`src/rtl/spi_reg_peripheral.sv`:
```
// spi_reg_peripheral: SPI mode-0 write port into five 8-bit control registers; SPI_READBACK_EN adds register readback on cipo_o.
module spi_reg_peripheral #(
    parameter int SYNC_STAGES = 2
) (
    input  logic       clk,
    input  logic       rst,
    input  logic       sclk_i,
    input  logic       copi_i,
    input  logic       ncs_i,
    output logic       cipo_o,
    output logic [7:0] en_reg_out_7_0,
    output logic [7:0] en_reg_out_15_8,
    output logic [7:0] en_reg_pwm_7_0,
    output logic [7:0] en_reg_pwm_15_8,
    output logic [7:0] pwm_duty_cycle,
    output logic       txn_done_o
);
    typedef enum logic [1:0] {IDLE, SHIFT, DONE} state_t;
    state_t state_q, state_d;
    logic [SYNC_STAGES-1:0] sclk_sync_q, copi_sync_q, ncs_sync_q;
    logic sclk_dly_q, ncs_dly_q;
    logic sclk_s, copi_s, ncs_s, sclk_rise, ncs_fall, ncs_rise;
    logic [4:0] cnt_q, cnt_d;
    logic [15:0] sh_q, sh_d;
    logic [7:0] regs_q [0:4];
    logic txn_q, commit;
    assign sclk_s = sclk_sync_q[SYNC_STAGES-1];
    assign copi_s = copi_sync_q[SYNC_STAGES-1];
    assign ncs_s = ncs_sync_q[SYNC_STAGES-1];
    assign sclk_rise = sclk_s & ~sclk_dly_q;
    assign ncs_fall = ~ncs_s & ncs_dly_q;
    assign ncs_rise = ncs_s & ~ncs_dly_q;
    assign en_reg_out_7_0 = regs_q[0];
    assign en_reg_out_15_8 = regs_q[1];
    assign en_reg_pwm_7_0 = regs_q[2];
    assign en_reg_pwm_15_8 = regs_q[3];
    assign pwm_duty_cycle = regs_q[4];
    assign txn_done_o = txn_q;
    always_comb begin
        state_d = state_q;
        cnt_d = cnt_q;
        sh_d = sh_q;
        commit = 1'b0;
        case (state_q)
            IDLE: begin
                if (ncs_fall) begin
                    state_d = SHIFT;
                    cnt_d = '0;
                    sh_d = '0;
                end
            end
            SHIFT: begin
                // ncs rise wins over a coincident sclk rise
                if (ncs_rise) begin
                    state_d = DONE;
                end else if (sclk_rise) begin
                    sh_d = {sh_q[14:0], copi_s};
                    cnt_d = (cnt_q == 5'd17) ? cnt_q : cnt_q + 5'd1;
                end
            end
            DONE: begin
                state_d = IDLE;
                commit = (cnt_q == 5'd16) && sh_q[15] && (sh_q[14:8] <= 7'd4);
            end
            default: state_d = IDLE;
        endcase
    end
    always_ff @(posedge clk) begin
        if (rst) begin
            sclk_sync_q <= '0;
            copi_sync_q <= '0;
            ncs_sync_q <= '1;
            sclk_dly_q <= 1'b0;
            ncs_dly_q <= 1'b1;
            state_q <= IDLE;
            cnt_q <= '0;
            sh_q <= '0;
            txn_q <= 1'b0;
            for (int i = 0; i < 5; i++) regs_q[i] <= '0;
        end else begin
            sclk_sync_q <= {sclk_sync_q[SYNC_STAGES-2:0], sclk_i};
            copi_sync_q <= {copi_sync_q[SYNC_STAGES-2:0], copi_i};
            ncs_sync_q <= {ncs_sync_q[SYNC_STAGES-2:0], ncs_i};
            sclk_dly_q <= sclk_s;
            ncs_dly_q <= ncs_s;
            state_q <= state_d;
            cnt_q <= cnt_d;
            sh_q <= sh_d;
            txn_q <= commit;
            if (commit) regs_q[sh_q[10:8]] <= sh_q[7:0];
        end
    end
`ifdef SPI_READBACK_EN
    logic [7:0] osh_q, rd_val;
    logic [6:0] rd_addr;
    logic sclk_fall, rd_load;
    assign sclk_fall = ~sclk_s & sclk_dly_q;
    assign rd_addr = {sh_q[5:0], copi_s};
    assign rd_val = (rd_addr <= 7'd4) ? regs_q[rd_addr[2:0]] : 8'h00;
    assign rd_load = (state_q == SHIFT) && !ncs_rise && sclk_rise && (cnt_q == 5'd7) && !sh_q[6];
    assign cipo_o = (state_q != IDLE) & osh_q[7];
    // the fall right after the load keeps the MSB on the line for bit 9
    always_ff @(posedge clk) begin
        if (rst || state_q == IDLE) osh_q <= '0;
        else if (rd_load) osh_q <= rd_val;
        else if (state_q == SHIFT && sclk_fall && cnt_q >= 5'd9) osh_q <= {osh_q[6:0], 1'b0};
    end
`else
    assign cipo_o = 1'b0;
`endif
endmodule
```
`config.mk`:
```
export PLATFORM = asap7
export DESIGN_NAME = spi_reg_peripheral
export DESIGN_NICKNAME = d
export VERILOG_FILES = /design/src/rtl/spi_reg_peripheral.sv
export SDC_FILE = /design/constraint.sdc
export NUM_CORES = 1
export LEC_CHECK = 0
export ABC_AREA = 0
export BUFFER_PORTS_ARGS = -buffer_cell BUFx2_ASAP7_75t_R
export CORE_MARGIN = 1
export CORE_UTILIZATION = 55
export CORNER = TC
export CTS_CLUSTER_SIZE = 30
export DETAILED_ROUTE_END_ITERATION = 10
export GPL_TIMING_DRIVEN = 0
export PLACE_DENSITY = 0.8
export RECOVER_POWER = 50
export SYNTH_ARGS = -nofsm -noshare
export SYNTH_HDL_FRONTEND = slang
export SYNTH_SLANG_ARGS = --single-unit
```
`constraint.sdc`:
```
# times in ps, capacitances in fF
create_clock -name clk -period 380 [get_ports clk]
set_input_delay 19 -clock clk [delete_from_list [all_inputs] [get_ports clk]]
set_output_delay 19 -clock clk [all_outputs]
set_load 5 [all_outputs]
```
==> key figures, run 1 <==
Status
  • Outcome: complete, no violations

GRT
  • Pin count of the biggest net entering global routing: 14
  • Vias in the first global route: 3090
  • Most used routing layer: M2
  • GRT Overall Usage: 8.65%
  • Overflow after GRT: 0
  • Global routing usage on M2: a little under 20%
  • First-pass GRT wire length: roughly 1.4 mm
  • M3 usage: 17.2%
  • M4 Track Usage GR: 2.84%

Cells and area
  • Share of cells above drive strength 1: between 30% and 40%
  • Area Overhead vs Synth: 16.4%
  • Post-layout nets: 422
  • FILL cells: 459
  • Antenna Cells: 0

Critical path
  • Arrival @ worst endpoint: around 340 ps
  • Slowest stage delay, CP: 73 ps
  • Crit-path cells: INVx1 > OR3x1 > AO31x2 > BUFx2 > OR4x1 > NAND3x1
  • R2r setup slk: slightly below 90 ps
  • CP Capture Type: flop
  • Req. time, crit path: between 400 and 500 ps
  • Critical path launch point: state_q[0]
  • Setup CP Type: flop to flop
  • CP endpoint: cnt_q[1]
  • Slowest-stage cell, CP: DFFHQNx1
  • Reg-to-Reg Start: state_q[0]
  • Critical Path Fanout Max: 10
  • Worst Setup Start Kind: flop
  • Register-to-Register Path Depth: 6
  • RR Endpoint: cnt_q[1]

Synth
  • Mean post-synth cell area: 0.133 sq um
  • Async S/R FF share, synth: 0%
  • #FFs+latches synth: 72
  • Cell variety after synth: 34
  • Ys Warns: 1
  • Cell count after synthesis: 351
  • Syn_nets: 356
  • Mapped cell area: 46.8 sq um
  • Post-synthesis sequential area ratio: between 40 and 50%
  • Commonest register cell after synthesis: DFFHQNx1

STA
  • Crit path time final: 291 ps
  • Highest clock rate: 3.43 GHz
  • Final period util: 76.7%
  • Max-slew violation count: 0
  • Endpoints failing setup: 0
  • Final hold vios: 0
  • Setup TNS: 0 ps
  • Unrepaired setup endpoints after global routing: false
  • Worst clock skew: 7.61 ps
  • Worst-margin pin slew: 89.1 ps
  • Relative slew slack: 72.2%

Power
  • PnR Total Power: 401 uW
  • LEAKAGE: roughly 53 nW
  • VDD IR max: 2.51 mV
  • P per Cell Area: 7360 mW/mm^2

Place
  • # port buffers: 44
  • Detail Placement HPWL: 594 microns
  • RD Place Congestion: between 0.5 and 0.6

Drt
  • Total vias in the final route: 3206
  • Initial DRT Pass Iterations: 6
  • Residual antenna-violating net count after detailed routing: 0
  • DR vias/cell: 6.57
  • Number of remaining DRC errors: 0
  • Routed wire length: 839 microns
  • Initial DRC Count: 82
  • Routed len/inst: 1.72 microns

Clock tree
  • CTS H-tree lvls: 3
  • CTS tree: built
  • Postcts setup bufs: 0
  • TritonCTS Sinks: about 70
  • Insertion delay to the later sink of the worst-skew pair: 66 ps
  • Clock slew at reported path FFs: just over 40 ps
  • Root buffer cell: BUFx2
  • CTS Buffer Depth: 2
  • TritonCTS buffer count: 9

Worst hold path
  • HP Class: input pin to flop

Floorplanning
  • DIE HEIGHT: 11.2 microns
  • Initial core utilization: 57.3%
  • IO Pins: 47
  • Die width: 11.2 microns
  • Die area: 126 sq um
  • Core Area: between 80 and 90 sq um
  • Num rows: 33

Run
  • MaxCap Viol Count: 0
[stage by stage]
stage	hold slack, ps	utilization, %	instances	setup WS [ps]	area, sq um
after floorplan	25.0	-	351	132	46.8
after global placement	41.9	63.5	461	117	52.0
after detailed placement	41.8	63.5	461	114	52.0
after CTS	0.556	66.9	487	108	54.7
after global routing	7.11	66.7	488	79.7	54.5
final	14.2	66.7	488	88.6	54.5
[synth_stat cells, types with 5 or more instances]
cell,instances,share of area (%)
AND2x2,12,2.2
AND3x1,9,1.7
AOI21x1,14,3.5
BUFx2,14,2.2
DFFHQNx1,72,45
INVx1,53,5.0
NAND2x1,6,1.1
NOR2x1,6,1.1
OA21x2,6,1.3
OAI21x1,41,10
OR2x2,14,2.6
OR3x1,59,11
OR4x1,5,1.1
[layer usage]
| layer | vias up | wire length [microns] |
|---|---|---|
| M2 | 1714 | 336 |
| M7 | - | 0 |
| M6 | 0 | 0 |
| M1 | 1296 | - |
| M5 | 0 | 23 |
| M4 | 37 | 66 |
| M3 | 159 | 412 |
[cells by family (layout without fill, tap and decap cells)]
family | Yosys count | count (layout) | share of synthesized area, %
fa+ha+maj | 1 | 1 | 0.280
flops | 72 | 72 | 44.8
other cells | 1 | 1 | 0.0934
compound gates | 65 | 65 | 16.7
simple gates | 133 | 133 | 28.3
buf+inv | 79 | 150 | 9.81
[cell usage in the layout, fill, tap and decap left out, types with 7 or more instances in the layout]
master,instances
DFFHQNx1,72
BUFx2,81
OR3x1,59
INVx1,56
AND3x1,9
NAND2x1,7
OR2x2,14
OAI21x1,41
AOI21x1,14
AND2x2,12
[how the worst min path moves through the flow]
stage	startpoint	to	slack, ps	cells after the start
after floorplan	copi_i	copi_sync_q[0]	25	1
after global placement	copi_i	copi_sync_q[0]	42	2
after detailed placement	copi_i	copi_sync_q[0]	42	2
after CTS	ncs_i	ncs_sync_q[0]	0.6	4
after global routing	sclk_i	sclk_sync_q[0]	7	5
final	sclk_i	sclk_sync_q[0]	14	5
[sequential cells by signal, indices dropped and copies added, names as in the netlist, 2 cells and up]
signal       cells
copi_sync_q      2
state_q          2
ncs_sync_q       2
cnt_q            5
sh_q            16
sclk_sync_q      2
regs_q          40
[critical path, delay by kind of cell, from the launching register on]
family	cells	cell delay (ps)
simple gates	3	95
buf+inv	2	76
compound gates	1	29
flops	1	73
[what timing repair did]
| action | CTS | global route |
|---|---|---|
| hold buffers | 10 | 1 |
| hold endpoints to repair | 10 | 1 |
| endpoints found under the setup margin | 0 | 0 |
| resized for setup | 0 | 0 |
[report_power, final]
part | switching [mW] | leakage [nW] | internal [mW]
clock network | 0.0862 | 2.27 | 0.0735
registers | 0.00115 | 15.8 | 0.223
logic | 0.0107 | 34.6 | 0.00652
total | 0.0980 | 52.7 | 0.303
[layout make-up]
cell class                      instances  area, sq um  area share, %
Buffer                                 22         1.87           3.42
Clock buffer                           13         1.49           2.73
Clock inverter                          3        0.539          0.989
Inverter                               57         2.52           4.63
Multi-Input combinational cell        199         21.1           38.8
Sequential cell                        72         21.0           38.5
Tap cell                               66         1.92           3.53
Tie cell                                1       0.0437         0.0802
Timing Repair Buffer                   55         4.01           7.35
(Power assumes the default switching activity.)
==> run 2, diff against run 1 <==
- CORE_UTILIZATION: 55 -> 52
- PLACE_DENSITY: 0.8 -> 0.79
- clock period: 380 -> 260 ps (I/O delays scaled with it)
==> run 2 against run 1 <==
- the run now ends with setup timing unresolved
- clock power grew 87%
- total power grew 64%
- wire length grew 4.4%
- clock skew shrank 0.58 ps
- cell area up 3.4%
- global-route usage is 0.62 points lower
- combinational power rose by 71%
- final cell count up 2.3%
- register-to-register slack got worse by 93 ps
- highest routed layer unchanged
==> key figures, run 2 (same netlist as run 1, synthesis figures left out) <==
Clock tree
  • CTS tree: built
  • Clock slew at reported path FFs: 40 ps
  • CTS Buffer Depth: 2
  • Root buffer cell: BUFx2
  • Insertion delay to the later sink of the worst-skew pair: 65 ps
  • CTS H-tree lvls: 3
  • TritonCTS Sinks: 72
  • TritonCTS buffer count: 9

Cells and area
  • Top flop regs: regs_q x40, sh_q x16, cnt_q x5
  • Largest Register: regs_q
  • Share of cells above drive strength 1: 36.7%
  • FILL cells: between 400 and 500
  • Antenna Cells: 0
  • Area occupied by multi-input gates: 21.3 sq um
  • Non-filler cells in the finished layout: around 500
  • Register area: 21.0 sq um
  • Commonest non-fill, non-tap cell in the layout: BUFx2
  • Most frequent cells in the layout: 79 x BUFx2, 70 x DFFHQNx1, 59 x OR3x1
  • Max reg flops: 40
  • Post-layout nets: 431
  • Area Overhead vs Synth: 20.5%

Drt
  • Number of remaining DRC errors: 0
  • Routed wire length: around 880 microns
  • Residual antenna-violating net count after detailed routing: 0
  • Routed len/inst: between 1.5 and 2 microns
  • Initial DRC Count: 72
  • Initial DRT Pass Iterations: 4
  • Wl on M2: 339 microns
  • DR vias/cell: approximately 6.6
  • DR WL M4: 72 microns
  • Total vias in the final route: 3292
  • WL M3: ~440 microns

Floorplanning
  • DIE HEIGHT: approximately 11 microns
  • Initial core utilization: 54.0%
  • Core Area: 86.8 sq um
  • Num rows: 34
  • Die area: 132 sq um
  • Die width: about 11 microns
  • IO Pins: 47

Power
  • PnR Total Power: 658 uW
  • P per Cell Area: 11700 mW/mm^2
  • LEAKAGE: 56.0 nW
  • VDD IR max: 4.13 mV

Status
  • Failing checks: setup timing
  • Outcome: finished with violations

GRT
  • Vias in the first global route: 3013
  • Pin count of the biggest net entering global routing: 14
  • GRT Overall Usage: under 10%
  • Overflow after GRT: 0
  • First-pass GRT wire length: 1.40 mm

Critical path
  • Worst Setup Start Kind: flop
  • CP Capture Type: flop
  • Critical Path Fanout Max: 7
  • Req. time, crit path: 311 ps
  • Reg-to-Reg Start: state_q[0]
  • Top delay family on crit path: flip-flops
  • Setup CP Type: flop to flop
  • Slowest stage delay, CP: 77 ps
  • Critical path launch point: state_q[0]
  • Arrival @ worst endpoint: 316 ps
  • Critical path buffers and inverters: 2
  • Crit-path cells: INVx3 > AND4x1 > OA31x2 > BUFx6f > AND3x1 > OA21x2
  • Slowest-stage cell, CP: DFFHQNx1

STA
  • Worst hold slack: ~10 ps
  • Worst-margin pin slew: 86.4 ps
  • Final period util: 102%
  • Worst clock skew: around 7 ps
  • Relative slew slack: 73.0%
  • Endpoints failing setup: 1
  • Setup TNS: -4.27 ps
  • Highest clock rate: between 3 and 4 GHz
  • Unrepaired setup endpoints after global routing: true
  • Final hold vios: 0
  • Worst Slack Setup Final: -4.27 ps
  • Crit path time final: 264 ps
  • Max-slew violation count: 0

Place
  • DP Cell Count: 463
  • RD Place Congestion: 0.535
  • Detail Placement HPWL: 615 microns
  • Place WS: -6.43 ps
  • # port buffers: 44

Run
  • MaxCap Viol Count: 0

Worst hold path
  • Min-delay src: sclk_i
  • HP Class: input pin to flop
[run 2: path summary, 6_finish.rpt]
check,slack [ps],depth (start not counted),end
max,-4,6,cnt_q[0]
min,10,5,sclk_sync_q[0]
max reg2reg,-4,6,cnt_q[0]
min reg2reg,45,1,ncs_sync_q[1]
[run 2: what timing repair did]
item	in CTS	in global routing
setup buffers	1	7
resized for setup	1	2
hold buffers	11	1
pin swaps	0	4
setup endpoints to repair	6	22
hold endpoints to repair	22	1
[run 2: power by group]
group | leakage, nW | internal [mW] | total, mW | switching [mW]
Combinational | 36.7 | 0.0126 | 0.0294 | 0.0168
Clock | 3.42 | 0.176 | 0.300 | 0.124
Sequential | 15.9 | 0.326 | 0.328 | 0.00169
Total | 56.0 | 0.515 | 0.658 | 0.143
[run 2: routing by layer]
layer	share of wire (%)	vias up	global-route usage [%]
M6	0	0	0
M7	0	-	0
M2	39	1775	18.0
M3	50	172	16.3
M5	2.6	0	2.24
M4	8.2	31	2.55
M1	-	1314	-
[run 2: per-stage QoR]
step / utilization, % / cell area [sq um]
3_3_place_gp: 60.0 / 52.0
3_5_place_dp: 60.0 / 52.0
5_1_grt: 65.0 / 56.4
2_1_floorplan: - / 46.8
4_1_cts: 64.1 / 55.6
6_report: 65.0 / 56.4
[run 2: final cells by class]
cell class | count | area share (%)
tie | 1 | 0.0775
clock inverter | 2 | 0.698
inverter | 57 | 4.57
clock buffer | 14 | 4.06
multi-input combinational | 199 | 37.8
timing repair buffer | 64 | 8.48
tap | 68 | 3.52
buffer | 22 | 3.57
sequential | 72 | 37.3
[run 2: tightest hold or removal path, cell delays in order]
cell and delay, ps:
BUFx2 15, BUFx2 17, BUFx2 17, AND2x2 17, BUFx2 17
==> run 3, diff against run 2 <==
- CORE_UTILIZATION: 52 -> 40
- PLACE_DENSITY: 0.79 -> 0.65
- SKIP_CTS_REPAIR_TIMING: unset -> 1
==> run 3 against run 2 <==
- the run still ends with setup timing unresolved
- clock-buffer cell count is 2 lower
- utilization is 15 points lower
- global-route usage is 1.4 points lower
- combinational power is 1% lower
- clock skew is 2.3 ps lower
- wire length is 1.7% higher
- cell area is 0.21% lower
- worst setup slack better by 1.7 ps
- register-to-register slack better by 2 ps
- maximum frequency is 0.64% higher
- first-iteration DRC count is 15% higher
- die area is 25% higher
- critical path type unchanged
- critical endpoint is now cnt_q[1]
- largest cell class unchanged
==> key figures, run 3 (same netlist as run 1, synthesis figures left out) <==
Status
  • Outcome: finished with violations
  • Failing checks: setup timing

Cells and area
  • Antenna Cells: 0
  • Most frequent cells in the layout: 70 x BUFx2, 70 x DFFHQNx1, 59 x OR3x1
  • Largest Register: regs_q
  • Area Overhead vs Synth: 20.2%
  • FILL cells: 574
  • Share of cells above drive strength 1: between 30% and 40%
  • Non-filler cells in the finished layout: 509
  • Post-Route Utilization: around half
  • Max reg flops: 40
  • Post-layout nets: roughly 430
  • Top flop regs: regs_q x40, sh_q x16, cnt_q x5

GRT
  • GRT Overall Usage: under 10%
  • First-pass GRT wire length: 1.42 mm
  • Pin count of the biggest net entering global routing: 14
  • Overflow after GRT: 0
  • Vias in the first global route: 2973

Place
  • # port buffers: 44
  • DP Cell Count: 473
  • RD Place Congestion: 0.524
  • Detail Placement HPWL: around 630 microns

Critical path
  • Arrival @ worst endpoint: 313 ps
  • Reg-to-Reg Start: state_q[0]
  • Worst Setup Start Kind: flop
  • Critical path launch point: state_q[0]
  • Register-to-Register Path Depth: 6
  • Setup CP Type: flop to flop
  • Critical Path Fanout Max: 5
  • Req. time, crit path: 310 ps
  • CP Capture Type: flop

Drt
  • DR vias/cell: 6.27
  • Initial DRC Count: 83
  • Number of remaining DRC errors: 0
  • Routed len/inst: 1.75 microns
  • Total vias in the final route: around 3.2k
  • Initial DRT Pass Iterations: 2
  • Residual antenna-violating net count after detailed routing: 0
  • Routed wire length: 891 microns

Floorplanning
  • Initial core utilization: 41.4%
  • DIE HEIGHT: 12.8 microns
  • IO Pins: 47
  • Die width: between 10 and 15 microns
  • Die area: 164 sq um
  • Num rows: 39
  • Core Area: roughly 110 sq um

Worst hold path
  • Min-delay src: rst
  • WHS Path Cells: 5
  • HP Class: input pin to flop

Clock tree
  • Clock slew at reported path FFs: 26 ps
  • CTS H-tree lvls: 3
  • Root buffer cell: BUFx4
  • CTS Buffer Depth: 2
  • TritonCTS Sinks: 72
  • Insertion delay to the later sink of the worst-skew pair: approximately 64 ps
  • TritonCTS buffer count: 9
  • CTS tree: built

STA
  • Unrepaired setup endpoints after global routing: true
  • Crit path time final: 263 ps
  • Setup TNS: -6.98 ps
  • Final hold vios: 0
  • Endpoints failing setup: 4
  • Worst clock skew: between 4 and 5 ps
  • Max-slew violation count: 0
  • Worst Slack Setup Final: -2.58 ps
  • Worst-margin pin slew: a little under 90 ps
  • Final period util: 101%
  • Highest clock rate: 3.81 GHz
  • Relative slew slack: 72.5%

Run
  • MaxCap Viol Count: 0

Power
  • LEAKAGE: 55.8 nW
  • VDD IR max: 5.74 mV
  • P per Cell Area: 11300 mW/mm^2
  • PnR Total Power: around 640 uW
run 3: cell count changes in the layout (fill, tap and decap cells not counted), sizes merged:
cell / change
AO31: +1
BUF: -3
CKINVDC: -1
INV: +3
run 3: power by group:
part	internal (mW)	total, mW	switching (mW)
clock network	0.150	0.277	0.127
logic	0.0122	0.0290	0.0167
registers	0.327	0.329	0.00170
run 3: stage by stage:
step                setup slack, ps  area, sq um  hold WS, ps
CTS                           -2.48         54.5        -35.4
global placement              -4.22         52.3         35.6
global route                  -7.63         56.3         6.44
floorplan                      12.0         46.8         19.0
finish                        -2.58         56.3         4.81
detailed placement            -4.40         52.3         35.7
run 3: final cells by class:
class	instances	area, sq um	share of cell area [%]
buffer	22	2.01	3.57
clock buffer	12	1.87	3.32
clock inverter	4	0.365	0.648
inverter	57	2.57	4.56
multi-input combinational	200	21.4	38.1
sequential	72	21.0	37.3
tap	78	2.27	4.04
tie	1	0.0437	0.0777
timing repair buffer	63	4.71	8.37
run 3: per-layer routing:
layer  track usage [%]  wire (microns)  vias up
M7                   0               0        -
M6                   0               0        0
M5                2.06              21        0
M4                1.87              60       30
M3                12.8             428      136
M2                15.8             381     1709
M1                   -               -     1317
run 3: path summary, 6_finish.rpt:
| check | to | slack, ps |
|---|---|---|
| setup / recovery | cnt_q[1] | -3 |
| hold reg to reg | ncs_sync_q[1] | 44 |
| hold / removal | state_q[1] | 5 |
| setup reg to reg | cnt_q[1] | -3 |
run 3: worst max-delay path: stages, from the launching register on:
cell	delay, ps
DFFHQNx1	69
BUFx3	29
OR4x1	45
AO31x2	33
BUFx6f	23
OR4x1	36
NAND3x1	14
